`config.mk`:
```
export PLATFORM = asap7
export DESIGN_NAME = fire_control
export DESIGN_NICKNAME = d
export VERILOG_FILES = /design/src/rtl/weapons_pkg.sv /design/src/rtl/heat_gauge.sv /design/src/rtl/fire_control.sv
export SDC_FILE = /design/constraint.sdc
export NUM_CORES = 1
export LEC_CHECK = 0
export ABC_CLOCK_PERIOD_IN_PS = 315
export BUFFER_PORTS_ARGS = -buffer_cell BUFx2_ASAP7_75t_R
export CAP_MARGIN = 10
export CELL_PAD_IN_SITES_DETAIL_PLACEMENT = 1
export CELL_PAD_IN_SITES_GLOBAL_PLACEMENT = 1
export CORE_MARGIN = 0.5
export CORE_UTILIZATION = 36
export CORNER = WC
export CTS_CLUSTER_DIAMETER = 8
export DETAILED_ROUTE_END_ITERATION = 7
export PLACE_DENSITY = 0.78
export SETUP_SLACK_MARGIN = 2.0
export SLEW_MARGIN = 25
export SYNTH_ARGS = -nofsm -noshare
export SYNTH_HDL_FRONTEND = slang
export SYNTH_SLANG_ARGS = --single-unit
```
`constraint.sdc`:
```
# times in ps, capacitances in fF
create_clock -name clk -period 315 [get_ports clk]
set_input_delay 47.25 -clock clk [delete_from_list [all_inputs] [get_ports clk]]
set_output_delay 47.25 -clock clk [all_outputs]
set_load 0.5 [all_outputs]
```
`src/rtl/weapons_pkg.sv`:
```
`default_nettype none
// ============================================================================
// Module      : weapons_pkg
// Description : Shared constants and FSM state encoding for the weapons
//               trigger sequencer and its helpers.
// Revision    : 1.0 - initial release
// ============================================================================
package weapons_pkg;

  // Ship mode code that permits firing
  localparam logic [3:0] MODE_ATTACK = 4'b0010;

  // Default width of ammo_level / fire_rate
  localparam int AMMO_W_DEF = 9;

  // Trigger sequencer states
  typedef enum logic [1:0] {
    ST_IDLE     = 2'd0,
    ST_FIRE     = 2'd1,
    ST_COOLDOWN = 2'd2,
    ST_OVERHEAT = 2'd3
  } fc_state_t;

endpackage
`default_nettype wire

```
`src/rtl/heat_gauge.sv`:
```
`default_nettype none
// ============================================================================
// Module      : heat_gauge
// Description : Saturating heat counter. A shot adds HEAT_PER_SHOT (clamped
//               at HEAT_MAX); decay removes one unit per cycle (clamped at 0).
// Revision    : 1.0 - initial release
// ============================================================================
module heat_gauge #(
  parameter int HEAT_W        = 5,
  parameter int HEAT_PER_SHOT = 4,
  parameter int HEAT_MAX      = 15
) (
  input  logic              clk,
  input  logic              rst_n,
  input  logic              add,
  input  logic              decay,
  output logic [HEAT_W-1:0] heat,
  output logic              at_max,
  output logic              at_zero,
  output logic              add_saturates
);

  localparam logic [HEAT_W:0]   c_max_ext   = (HEAT_W+1)'(HEAT_MAX);
  localparam logic [HEAT_W:0]   c_shot_ext  = (HEAT_W+1)'(HEAT_PER_SHOT);
  localparam logic [HEAT_W-1:0] c_max       = HEAT_W'(HEAT_MAX);
  localparam logic [HEAT_W-1:0] c_one       = HEAT_W'(1);

  logic [HEAT_W-1:0] heat_q;
  logic [HEAT_W-1:0] heat_d;
  logic [HEAT_W:0]   w_sum;
  logic [HEAT_W:0]   w_sum_sat;

  // Next heat: an add has priority over decay; one extra bit avoids wrap
  always_comb begin
    w_sum     = {1'b0, heat_q} + c_shot_ext;
    w_sum_sat = (w_sum >= c_max_ext) ? c_max_ext : w_sum;
    heat_d    = heat_q;
    if (add) begin
      heat_d = w_sum_sat[HEAT_W-1:0];
    end else if (decay && (heat_q != '0)) begin
      heat_d = heat_q - c_one;
    end
  end

  // Heat register
  always_ff @(posedge clk or negedge rst_n) begin
    if (!rst_n) begin
      heat_q <= '0;
    end else begin
      heat_q <= heat_d;
    end
  end

  assign heat          = heat_q;
  assign at_max        = (heat_q == c_max);
  assign at_zero       = (heat_q == '0);
  assign add_saturates = (w_sum_sat == c_max_ext);

endmodule
`default_nettype wire

```
`src/rtl/fire_control.sv`:
```
`default_nettype none
// ============================================================================
// Module      : fire_control
// Description : Trigger sequencer ahead of the ammo counter. Converts pilot
//               trigger edges into paced single or burst fire strobes, with
//               cooldown, overheat lockout and illegal-trigger flagging.
// Revision    : 1.0 - initial release
// ============================================================================
module fire_control
  import weapons_pkg::*;
#(
  parameter int AMMO_W        = AMMO_W_DEF,
  parameter int COOLDOWN      = 4,
  parameter int BURST_LEN     = 3,
  parameter int ROUND_COST    = 1,
  parameter int HEAT_W        = 5,
  parameter int HEAT_PER_SHOT = 4,
  parameter int HEAT_MAX      = 15
) (
  input  logic              clk,
  input  logic              rst,
  input  logic [3:0]        mode_selector,
  input  logic              trigger,
  input  logic              burst_sel,
  input  logic [AMMO_W-1:0] ammo_level,
  input  logic              loading,
  output logic              fire,
  output logic [AMMO_W-1:0] fire_rate,
  output logic              busy,
  output logic              overheat,
  output logic [HEAT_W-1:0] heat,
  output logic              error
);

  localparam logic [AMMO_W-1:0] c_round_cost = AMMO_W'(ROUND_COST);
  localparam logic [2:0]        c_burst_m1   = 3'(BURST_LEN - 1);
  localparam logic [3:0]        c_cd_m1      = 4'(COOLDOWN - 1);
  localparam logic [HEAT_W-1:0] c_heat_one   = HEAT_W'(1);

  fc_state_t         state_q, state_d;
  logic              trig_q, trig_d;
  logic [2:0]        shots_left_q, shots_left_d;
  logic [3:0]        cd_cnt_q, cd_cnt_d;
  logic [AMMO_W-1:0] fire_rate_q, fire_rate_d;
  logic              error_q, error_d;

  logic              rise;
  logic              ok;
  logic [AMMO_W-1:0] rate_clamp;
  logic              heat_add;
  logic              heat_decay;
  logic [HEAT_W-1:0] heat_w;
  logic              heat_at_max;
  logic              heat_at_zero;
  logic              heat_add_sat;

  heat_gauge #(
    .HEAT_W        (HEAT_W),
    .HEAT_PER_SHOT (HEAT_PER_SHOT),
    .HEAT_MAX      (HEAT_MAX)
  ) u_heat_gauge (
    .clk           (clk),
    .rst_n         (rst),
    .add           (heat_add),
    .decay         (heat_decay),
    .heat          (heat_w),
    .at_max        (heat_at_max),
    .at_zero       (heat_at_zero),
    .add_saturates (heat_add_sat)
  );

  // Next-state, burst/cooldown bookkeeping and heat control
  always_comb begin
    rise         = trigger & ~trig_q;
    ok           = (mode_selector == MODE_ATTACK) & ~loading & (ammo_level != '0);
    rate_clamp   = (ammo_level < c_round_cost) ? ammo_level : c_round_cost;
    state_d      = state_q;
    trig_d       = trigger;
    shots_left_d = shots_left_q;
    cd_cnt_d     = cd_cnt_q;
    fire_rate_d  = fire_rate_q;
    error_d      = 1'b0;
    heat_add     = 1'b0;
    heat_decay   = 1'b0;

    case (state_q)
      ST_IDLE: begin
        heat_decay = ~heat_at_zero;
        if (rise) begin
          if (ok) begin
            state_d      = ST_FIRE;
            shots_left_d = burst_sel ? c_burst_m1 : 3'd0;
            fire_rate_d  = rate_clamp;
          end else begin
            error_d = 1'b1;
          end
        end
      end

      ST_FIRE: begin
        heat_add = 1'b1;
        // A gauge already pinned at the limit also counts as overheated
        if (heat_add_sat || heat_at_max) begin
          state_d      = ST_OVERHEAT;
          shots_left_d = 3'd0;
        end else begin
          state_d  = ST_COOLDOWN;
          cd_cnt_d = c_cd_m1;
        end
      end

      ST_COOLDOWN: begin
        // Losing permission mid-burst drops the remaining shots silently
        if (!ok) begin
          shots_left_d = 3'd0;
        end
        if (cd_cnt_q == 4'd0) begin
          if ((shots_left_q != 3'd0) && ok) begin
            state_d      = ST_FIRE;
            shots_left_d = shots_left_q - 3'd1;
            fire_rate_d  = rate_clamp;
          end else begin
            state_d = ST_IDLE;
          end
        end else begin
          cd_cnt_d = cd_cnt_q - 4'd1;
        end
      end

      ST_OVERHEAT: begin
        heat_decay = 1'b1;
        if (rise) begin
          error_d = 1'b1;
        end
        // Heat reaches zero on the same edge that leaves this state
        if (heat_w == c_heat_one) begin
          state_d = ST_IDLE;
        end
      end

      default: begin
        state_d = ST_IDLE;
      end
    endcase
  end

  // State and bookkeeping registers
  always_ff @(posedge clk or negedge rst) begin
    if (!rst) begin
      state_q      <= ST_IDLE;
      trig_q       <= 1'b0;
      shots_left_q <= 3'd0;
      cd_cnt_q     <= 4'd0;
      fire_rate_q  <= '0;
      error_q      <= 1'b0;
    end else begin
      state_q      <= state_d;
      trig_q       <= trig_d;
      shots_left_q <= shots_left_d;
      cd_cnt_q     <= cd_cnt_d;
      fire_rate_q  <= fire_rate_d;
      error_q      <= error_d;
    end
  end

  assign fire      = (state_q == ST_FIRE);
  assign busy      = (state_q == ST_FIRE) || (state_q == ST_COOLDOWN);
  assign overheat  = (state_q == ST_OVERHEAT);
  assign fire_rate = fire_rate_q;
  assign heat      = heat_w;
  assign error     = error_q;

endmodule
`default_nettype wire

```
==> results.sh, run 1 <==
export IMPL_status="complete, but fails checks"
export IMPL_violations="negative setup slack"
export IMPL_drt_pass1_iterations=4
export IMPL_syn_avg_cell_area_sq_um=0.127
export IMPL_drc=0
export IMPL_hold_violations=0
export IMPL_criticalPathCategory="register to primary output"
export IMPL_place_gp_congestion=0.524
export IMPL_synth_top_area_share_pct=39.5
export IMPL_dieArea_sq_um=59.8
export IMPL_synth_cell_types=32
export IMPL_clockBufferDepth=2
export IMPL_dieWidth_um=7.73
export IMPL_critPathArrivalTime_ps=326
export IMPL_cts_root_buf="BUFx2"
export IMPL_setup_slack_ps=-57.8
export IMPL_clkTransAtPathRegs_ps=47
export IMPL_m4WireLength_um=41
export IMPL_wl_m3_um=232
export IMPL_ys_warn_count=1
export IMPL_fin_skew_ps=5.20
export IMPL_cts_sinks=17
export IMPL_post_route_period_util_pct=118
export IMPL_synth_cells=129
export IMPL_rrSetupSlack_ps=-57
export IMPL_slew_violations=0
export IMPL_crit_path_end_kind="primary output"
export IMPL_io_buffers=27
export IMPL_syn_to_final_growth_pct=55.6
export IMPL_syn_area_sq_um=16.3
export IMPL_required_ps=268
export IMPL_rsz0062_at_grt="yes"
export IMPL_wl_m2_um=165
export IMPL_drive_above_1_share_pct=52.4
export IMPL_vdd_drop_max_v=0.00291
export IMPL_hpwl_um=315
export IMPL_final_cells=273
export IMPL_start_util_pct=37.9
export IMPL_vias_per_cell=5.53
export IMPL_synthTopCellsByArea="DFFASRHQNx1, INVx1, BUFx2"
export IMPL_synth_ff_type="DFFASRHQNx1"
export IMPL_most_common_layout_cells="BUFx2, BUFx3, DFFASRHQNx1, TIEHIx1, INVx1"
export IMPL_layout_commonest_cell="BUFx2"
export IMPL_ys_seq_elements=17
export IMPL_place_area_sq_um=22.5
export IMPL_grt_overflow=0
export IMPL_grt_total_usage_pct=10.3
export IMPL_dieHeight_um=7.73
export IMPL_worst_slew_pin_slew_ps=120
export IMPL_drtIter0Drc=20
export IMPL_cts_tree="built"
export IMPL_r2r_cells=5
export IMPL_hp_class="input pin to asynchronous set/reset pin"
export IMPL_fin_crit_ps=373
export IMPL_ys_seq_area_share_pct=39.5
export IMPL_grt_max_degree=18
export IMPL_placed_cells=247
export IMPL_timing_fmax_mhz=2680
export IMPL_rr_endpoint="shots_left_q[1]$_DFFE_PN0P_"
export IMPL_setup_viol=21
export IMPL_core_area_sq_um=43.0
export IMPL_htreeDepth=1
export IMPL_p_leak_nw=293
export IMPL_max_slew_margin_pct=62.4
export IMPL_num_io_pins=36
export IMPL_max_cap_violations=0
export IMPL_start_kind="register"
export IMPL_final_area_sq_um=25.4
export IMPL_wl_per_cell_um=1.66
export IMPL_rr_startpoint="state_q[1]$_DFFE_PN0P_"
export IMPL_num_vias=1510
export IMPL_synth_area_leader_cell="DFFASRHQNx1"
export IMPL_final_core_util_pct=59.0
export IMPL_antenna_left=0
export IMPL_clock_latency_ps=67
export IMPL_grt_pass1_vias=1559
export IMPL_grt_pass1_wl_um=738
export IMPL_cts_made_buffers=3
export IMPL_crit_path_max_fanout=5
export IMPL_num_antenna_cells=0
export IMPL_fin_nets=244
export IMPL_synth_async_reset_ratio_pct=100
export IMPL_wirelength_um=454
export IMPL_num_rows=24
export IMPL_power_density_nw_per_um2=14600
## per-stage QoR
stage / setup TNS, ps / hold WS [ps] / worst slack (ps) / power (W)
2_1_floorplan: -85.6 / 19.0 / -23.6 / 0.000219
3_3_place_gp: -232 / 60.8 / -38.8 / 0.000275
3_5_place_dp: -293 / 61.1 / -48.0 / 0.000280
4_1_cts: -596 / 4.85 / -54.9 / 0.000356
5_1_grt: -882 / 5.20 / -69.6 / 0.000385
6_report: -675 / 6.92 / -57.8 / 0.000370
## logic make-up after synthesis
kind of cell	after synthesis	synth area share, %
compound gates	29	19.6
xor+xnor	2	1.96
buf+inv	34	12.1
flops	17	39.5
other cells	2	0.536
simple gates	45	26.4
## cell usage after synthesis, types with 2 or more instances
cell	instances
AND2x2	6
AND3x1	7
AND4x1	3
AND4x2	2
AO21x1	7
AO221x1	2
AO32x1	3
AOI21x1	3
BUFx2	11
DFFASRHQNx1	17
INVx1	20
NAND2x1	8
NAND3x1	2
NOR2x1	5
OA211x2	2
OA21x2	6
OAI21x1	3
OR3x1	8
## flip-flops by register name, indices dropped and copies added (netlist names)
signal	flops
cd_cnt_q	4
shots_left_q	3
state_q	2
fire_rate	1
u_heat_gauge.heat	5
trig_q	1
error	1
## layer usage
layer / vias up / share of wire [%] / global-route usage [%]
M1: 594 / - / -
M2: 811 / 36 / 21.5
M3: 87 / 51 / 22.5
M4: 18 / 9.0 / 2.78
M5: 0 / 3.1 / 2.85
M6: 0 / 0 / 0
M7: - / 0 / 0
## where the power goes
group	switching, W	internal (W)
clock	0.0000159	0.0000101
combinational	0.000112	0.000155
sequential	0.0000141	0.0000628
## critical path, stage by stage, from the launching register on
cell	delay [ps]
DFFASRHQNx1	118
BUFx3	47
BUFx6f	31
NOR2x2	16
BUFx3	25
BUFx3	21
## repair_timing
item | 4_1_cts | 5_1_grt
setup endpoints to repair | 19 | 24
hold buffers | 2 | 0
gates resized for setup | 32 | 4
setup buffers | 18 | 3
pin swaps | 14 | 6
hold endpoints to repair | 18 | 0
## worst max-delay path by stage
stage | startpoint | endpoint | slack, ps | depth (start not counted)
3_3_place_gp | ammo_level[4] | shots_left_q[1]$_DFFE_PN0P_ | -39 | 6
2_1_floorplan | cd_cnt_q[0]$_DFFE_PN0P_ | cd_cnt_q[2]$_DFFE_PN0P_ | -24 | 6
3_5_place_dp | ammo_level[4] | shots_left_q[1]$_DFFE_PN0P_ | -48 | 6
5_1_grt | state_q[0]$_DFFE_PN0P_ | overheat | -70 | 5
6_report | state_q[0]$_DFFE_PN0P_ | overheat | -58 | 5
4_1_cts | state_q[1]$_DFFE_PN0P_ | busy | -55 | 4
## layout make-up
class                   instances  area [sq um]
fillers                       356          17.6
well taps                      48          1.40
repair buffers                 82          6.95
clock buffers                   4         0.292
multi-input cells              76          8.19
inverters                      21          1.04
flip-flops and latches         17          6.44
tie cells                      25          1.09
Power figures use the tool's default switching activity.
==> run 2: changes to the inputs <==
Settings changed: PLACE_DENSITY 0.78 to 0.77, SYNTH_HIERARCHICAL set to 1, SYNTH_MINIMUM_KEEP_SIZE set to 0.
==> run 2 against run 1 <==
Net effect: the run still ends with negative setup slack unresolved; die area rose by 7.3%; final cell count up 4.8%; synthesized area is 8.4% higher; clock skew grew 0.69 ps; total power up 3.5%; synthesized cell count grew 6.2%; critical path type is now register to register.
==> results.sh, run 2 <==
export IMPL_drt_pass1_iterations=4
export IMPL_place_gp_congestion=0.540
export IMPL_hpwl_um=336
export IMPL_place_area_sq_um=23.5
export IMPL_num_fill_cells=376
export IMPL_final_cells=286
export IMPL_drtIter0Drc=23
export IMPL_p_leak_nw=333
export IMPL_r2r_cells=6
export IMPL_num_antenna_cells=0
export IMPL_hp_class="input pin to asynchronous set/reset pin"
export IMPL_wl_m2_um=174
export IMPL_antenna_left=0
export IMPL_violations="negative setup slack"
export IMPL_m4WireLength_um=32
export IMPL_timing_fmax_mhz=2590
export IMPL_criticalPathCategory="register to register"
export IMPL_dieArea_sq_um=64.2
export IMPL_max_cap_violations=0
export IMPL_p_sw_share_pct=40.1
export IMPL_synth_area_leader_cell="DFFASRHQNx1"
export IMPL_fin_hold_ws_ps=9.29
export IMPL_final_core_util_pct=57.3
export IMPL_cts_root_buf="BUFx2"
export IMPL_synth_commonest_cells="INVx1, DFFASRHQNx1, AO21x1"
export IMPL_ys_warn_count=33
export IMPL_drive_above_1_share_pct=55.1
export IMPL_p_sw_w=0.000154
export IMPL_power_total_w=0.000383
export IMPL_syn_area_sq_um=17.7
export IMPL_start_kind="register"
export IMPL_synth_top_area_share_pct=36.4
export IMPL_most_common_layout_cells="BUFx2, BUFx3, DFFASRHQNx1, TIEHIx1, INVx1"
export IMPL_ys_seq_elements=17
export IMPL_fin_skew_ps=5.89
export IMPL_crit_path_end_kind="register"
export IMPL_crit_path_max_fanout=4
export IMPL_placed_cells=258
export IMPL_final_area_sq_um=27.0
export IMPL_fin_crit_ps=386
export IMPL_rsz0062_at_grt="yes"
export IMPL_clkTransAtPathRegs_ps=50
export IMPL_clockBufferDepth=2
export IMPL_syn_avg_cell_area_sq_um=0.129
export IMPL_dieHeight_um=8.01
export IMPL_grt_total_usage_pct=9.69
export IMPL_power_frac_seq_pct=19.7
export IMPL_syn_to_final_growth_pct=52.3
export IMPL_hold_violations=0
export IMPL_vias_per_cell=5.77
export IMPL_io_buffers=27
export IMPL_grt_overflow=0
export IMPL_synth_cells=137
export IMPL_required_ps=362
export IMPL_status="complete, but fails checks"
export IMPL_start_util_pct=37.6
export IMPL_critPathArrivalTime_ps=433
export IMPL_synth_async_reset_ratio_pct=100
export IMPL_setup_viol=23
export IMPL_max_slew_margin_pct=60.7
export IMPL_wl_m3_um=273
export IMPL_cts_sinks=17
export IMPL_wl_per_cell_um=1.71
export IMPL_worst_slew_pin_slew_ps=126
export IMPL_largest_reg_flops=5
export IMPL_grt_pass1_wl_um=801
export IMPL_post_route_period_util_pct=123
export IMPL_slew_violations=0
export IMPL_clock_latency_ps=68
export IMPL_synth_ff_type="DFFASRHQNx1"
export IMPL_vdd_drop_max_v=0.00311
export IMPL_cts_tree="built"
export IMPL_clockPowerShare_pct=7.0
export IMPL_cts_made_buffers=3
export IMPL_dieWidth_um=8.01
export IMPL_ys_seq_area_share_pct=36.4
export IMPL_p_comb_share_pct=73.3
export IMPL_setup_slack_ps=-71.4
export IMPL_synth_most_common_cell="INVx1"
export IMPL_num_rows=25
export IMPL_htreeDepth=1
export IMPL_intPower_w=0.000229
export IMPL_fin_nets=255
export IMPL_drc=0
export IMPL_synthTopCellsByArea="DFFASRHQNx1, AO21x1, INVx1"
export IMPL_power_density_nw_per_um2=14200
export IMPL_synth_cell_types=35
export IMPL_core_area_sq_um=47.0
export IMPL_num_vias=1651
export IMPL_layout_commonest_cell="BUFx2"
export IMPL_num_io_pins=36
export IMPL_grt_pass1_vias=1672
export IMPL_wirelength_um=490
export IMPL_grt_max_degree=18
[run 2: changes by cell type after synthesis, moves of 3 or more]
cell / delta
BUFx2: -3
INVx2: +3
OR2x2: +4
AND2x2: -5
AO21x1: +6
[run 2: cells by family after synthesis]
group	synth area share [%]
AO/OA/AOI/OAI	22.8
buffers and inverters	13.9
flip-flops	36.4
other	0.741
AND/OR/NAND/NOR	26.1
[run 2: final timing paths]
kind / slack, ps / to / start
setup / recovery: -71 / state_q[0]$_DFFE_PN0P_ / u_heat_gauge/heat[0]$_DFFE_PN0P_
setup reg to reg: -71 / state_q[0]$_DFFE_PN0P_ / u_heat_gauge/heat[0]$_DFFE_PN0P_
hold reg to reg: 97 / fire_rate[0]$_DFFE_PN0P_ / fire_rate[0]$_DFFE_PN0P_
min in group clk: 28 / trig_q$_DFF_PN0_ / trigger
hold / removal: 9 / shots_left_q[1]$_DFFE_PN0P_ / rst
max in group asynchronous: 269 / u_heat_gauge/heat[2]$_DFFE_PN0P_ / rst
[run 2: what timing repair did]
action                     4_1_cts  5_1_grt
setup buffers                   15        9
pin swaps                       19        7
hold endpoints to repair        18        1
setup endpoints to repair       23       24
resized for setup               40        6
hold buffers                     2        1
[run 2: power by group through the flow]
stage                     logic [W]  registers (W)  clock network, W
after global routing       0.000293      0.0000764         0.0000283
final                      0.000281      0.0000753         0.0000268
after detailed placement   0.000212      0.0000787                 0
after global placement     0.000208      0.0000776                 0
after CTS                  0.000261      0.0000755         0.0000265
after floorplan            0.000166      0.0000743                 0
[run 2: layout make-up]
type / instances / area [sq um] / share of cell area [%]
flip-flops and latches: 17 / 6.44 / 23.9
clock buffers: 4 / 0.292 / 1.08
tie cells: 25 / 1.09 / 4.06
well taps: 50 / 1.46 / 5.41
repair buffers: 87 / 7.49 / 27.8
inverters: 22 / 1.12 / 4.16
multi-input cells: 81 / 9.05 / 33.6
[run 2: stage by stage]
| step | TNS (ps) | worst slack (ps) |
|---|---|---|
| 3_3_place_gp | -590 | -62.2 |
| 5_1_grt | -1217 | -82.0 |
| 3_5_place_dp | -679 | -67.1 |
| 4_1_cts | -807 | -66.3 |
| 2_1_floorplan | -600 | -88.0 |
| 6_report | -970 | -71.4 |
[run 2: layer usage]
metal,share of wire (%),vias to the layer above,track usage (%)
M4,6.5,13,1.70
M3,56,104,22.2
M5,1.8,0,2.38
M7,0,-,0
M2,36,905,19.9
M1,-,629,-
M6,0,0,0
[run 2: critical path: stages, from the launching register on]
cell and delay (ps):
DFFASRHQNx1 124, OR5x2 91, INVx2 13, OR2x2 29, AO21x2 41, AND3x1 39, AO21x1 27
==> run 3: changes to the inputs <==
Settings changed: CORE_MARGIN 0.5 to not set.
==> run 3 against run 2 <==
Net effect: the flow still finishes with violations (negative setup slack); clock power fell by 2%; first-iteration DRC count is 30% higher; final area fell by 0.22%; count of clock-buffer cells in the layout unchanged; via count is 2.9% lower; maximum frequency rose by 1.1%; clock skew increased by 2.1 ps; total power about the same.
==> results.sh, run 3 (synthesis results as in run 2) <==
export IMPL_status="complete, but fails checks"
export IMPL_violations="negative setup slack"
export IMPL_slew_violations=0
export IMPL_cp_startpoint="u_heat_gauge/heat[0]$_DFFE_PN0P_"
export IMPL_hpwl_um=337
export IMPL_grt_pass1_vias=1559
export IMPL_grt_pass1_wl_um=730
export IMPL_rr_startpoint="u_heat_gauge/heat[0]$_DFFE_PN0P_"
export IMPL_num_io_pins=36
export IMPL_fin_skew_ps=8.00
export IMPL_wirelength_um=499
export IMPL_grt_max_degree=18
export IMPL_fin_crit_ps=382
export IMPL_io_buffers=27
export IMPL_drc=0
export IMPL_vdd_drop_max_v=0.00275
export IMPL_num_antenna_cells=0
export IMPL_p_leak_nw=327
export IMPL_min_path_cells=2
export IMPL_power_total_w=0.000383
export IMPL_num_vias=1603
export IMPL_syn_to_final_growth_pct=52.0
export IMPL_htreeDepth=1
export IMPL_place_gp_congestion=0.549
export IMPL_clockBufferDepth=2
export IMPL_crit_buf_inv=1
export IMPL_max_stage_delay_ps=114
export IMPL_power_density_nw_per_um2=14200
export IMPL_max_cap_violations=0
export IMPL_start_kind="register"
export IMPL_clock_latency_ps=68
export IMPL_largest_reg_flops=5
export IMPL_cts_sinks=17
export IMPL_antenna_left=0
export IMPL_crit_path_end_kind="register"
export IMPL_fin_hold_ws_ps=4.52
export IMPL_hp_start="trigger"
export IMPL_grt_total_usage_pct=7.21
export IMPL_cts_root_buf="BUFx2"
export IMPL_rrSetupSlack_ps=-67
export IMPL_critPathSlowestCell="DFFASRHQNx1"
export IMPL_clkTransAtPathRegs_ps=44
export IMPL_max_slew_margin_pct=62.8
export IMPL_drtIter0Drc=30
export IMPL_worst_slew_pin_slew_ps=119
export IMPL_critPathArrivalTime_ps=426
export IMPL_cts_tree="built"
export IMPL_r2r_cells=7
export IMPL_vias_per_cell=5.66
export IMPL_setup_viol=22
export IMPL_hp_class="input pin to register"
export IMPL_dieHeight_um=9.01
export IMPL_rr_endpoint="shots_left_q[1]$_DFFE_PN0P_"
export IMPL_criticalPathCategory="register to register"
export IMPL_num_rows=25
export IMPL_most_common_layout_cells="BUFx2, BUFx3, DFFASRHQNx1, TIEHIx1, INVx1"
export IMPL_start_util_pct=37.6
export IMPL_grt_overflow=0
export IMPL_drive_above_1_share_pct=56.2
export IMPL_timing_fmax_mhz=2620
export IMPL_whs_endpoint="trig_q$_DFF_PN0_"
export IMPL_dieArea_sq_um=81.2
export IMPL_post_route_period_util_pct=121
export IMPL_final_core_util_pct=57.2
export IMPL_wl_per_cell_um=1.76
export IMPL_hold_violations=0
export IMPL_path_delay_family="compound AO/OA/AOI/OAI gates"
export IMPL_setup_slack_ps=-67.3
export IMPL_layout_commonest_cell="BUFx2"
export IMPL_crit_path_max_fanout=4
export IMPL_rsz0062_at_grt="yes"
export IMPL_core_area_sq_um=47.0
export IMPL_dieWidth_um=9.01
export IMPL_required_ps=359
export IMPL_drt_pass1_iterations=2
export IMPL_cts_made_buffers=3
export IMPL_cpMostUsedCell="AO21x1"
export IMPL_fin_setup_tns_ps=-932
export IMPL_path_cells="INVx2 -> AO21x1 -> AO21x1 -> OR2x2 -> AO21x2 -> NAND3x1 -> AO32x1"
export IMPL_fin_nets=252
## run 3: cell types whose count changed in the layout (fill, tap and decap cells not counted), sizes merged
cell	delta
BUF	-3
## run 3: power by group
group,total [W],internal [W],switching (W)
registers,0.0000752,0.0000637,0.0000115
clock network,0.0000262,0.0000101,0.0000161
logic,0.000282,0.000154,0.000127
## run 3: worst max path at each step
stage,end,cells after the start
floorplan,shots_left_q[1]$_DFFE_PN0P_,8
global placement,state_q[0]$_DFFE_PN0P_,6
detailed placement,shots_left_q[1]$_DFFE_PN0P_,7
CTS,state_q[0]$_DFFE_PN0P_,6
global route,shots_left_q[1]$_DFFE_PN0P_,7
finish,shots_left_q[1]$_DFFE_PN0P_,7
## run 3: per-stage QoR
stage               worst slack [ps]  cells  cell area [sq um]
finish                         -67.3    283               26.9
floorplan                      -88.0    159               18.9
global route                   -80.3    283               26.9
CTS                            -68.2    275               25.7
global placement               -68.0    255               23.3
detailed placement             -77.1    255               23.3
## run 3: layer usage
metal	vias up	track usage (%)	routed length, um
M1	623	-	-
M2	879	14.5	182
M3	86	15.8	258
M4	15	2.03	44
M5	0	2.51	14
M6	0	0	0
M7	-	0	0
## run 3: layout make-up
class                      instances  area (sq um)
fill                             374          20.1
timing repair buffer              84          7.19
inverter                          22          1.14
sequential                        17          6.44
tap                               50          1.46
multi-input combinational         81          9.29
clock buffer                       4         0.292
tie                               25          1.09
## run 3: repair_timing
action,CTS,global route
pin swaps,16,6
endpoints found under the setup margin,24,24
setup buffers,15,10
endpoints found under the hold margin,18,0
hold buffers,2,0
resized for setup,27,21
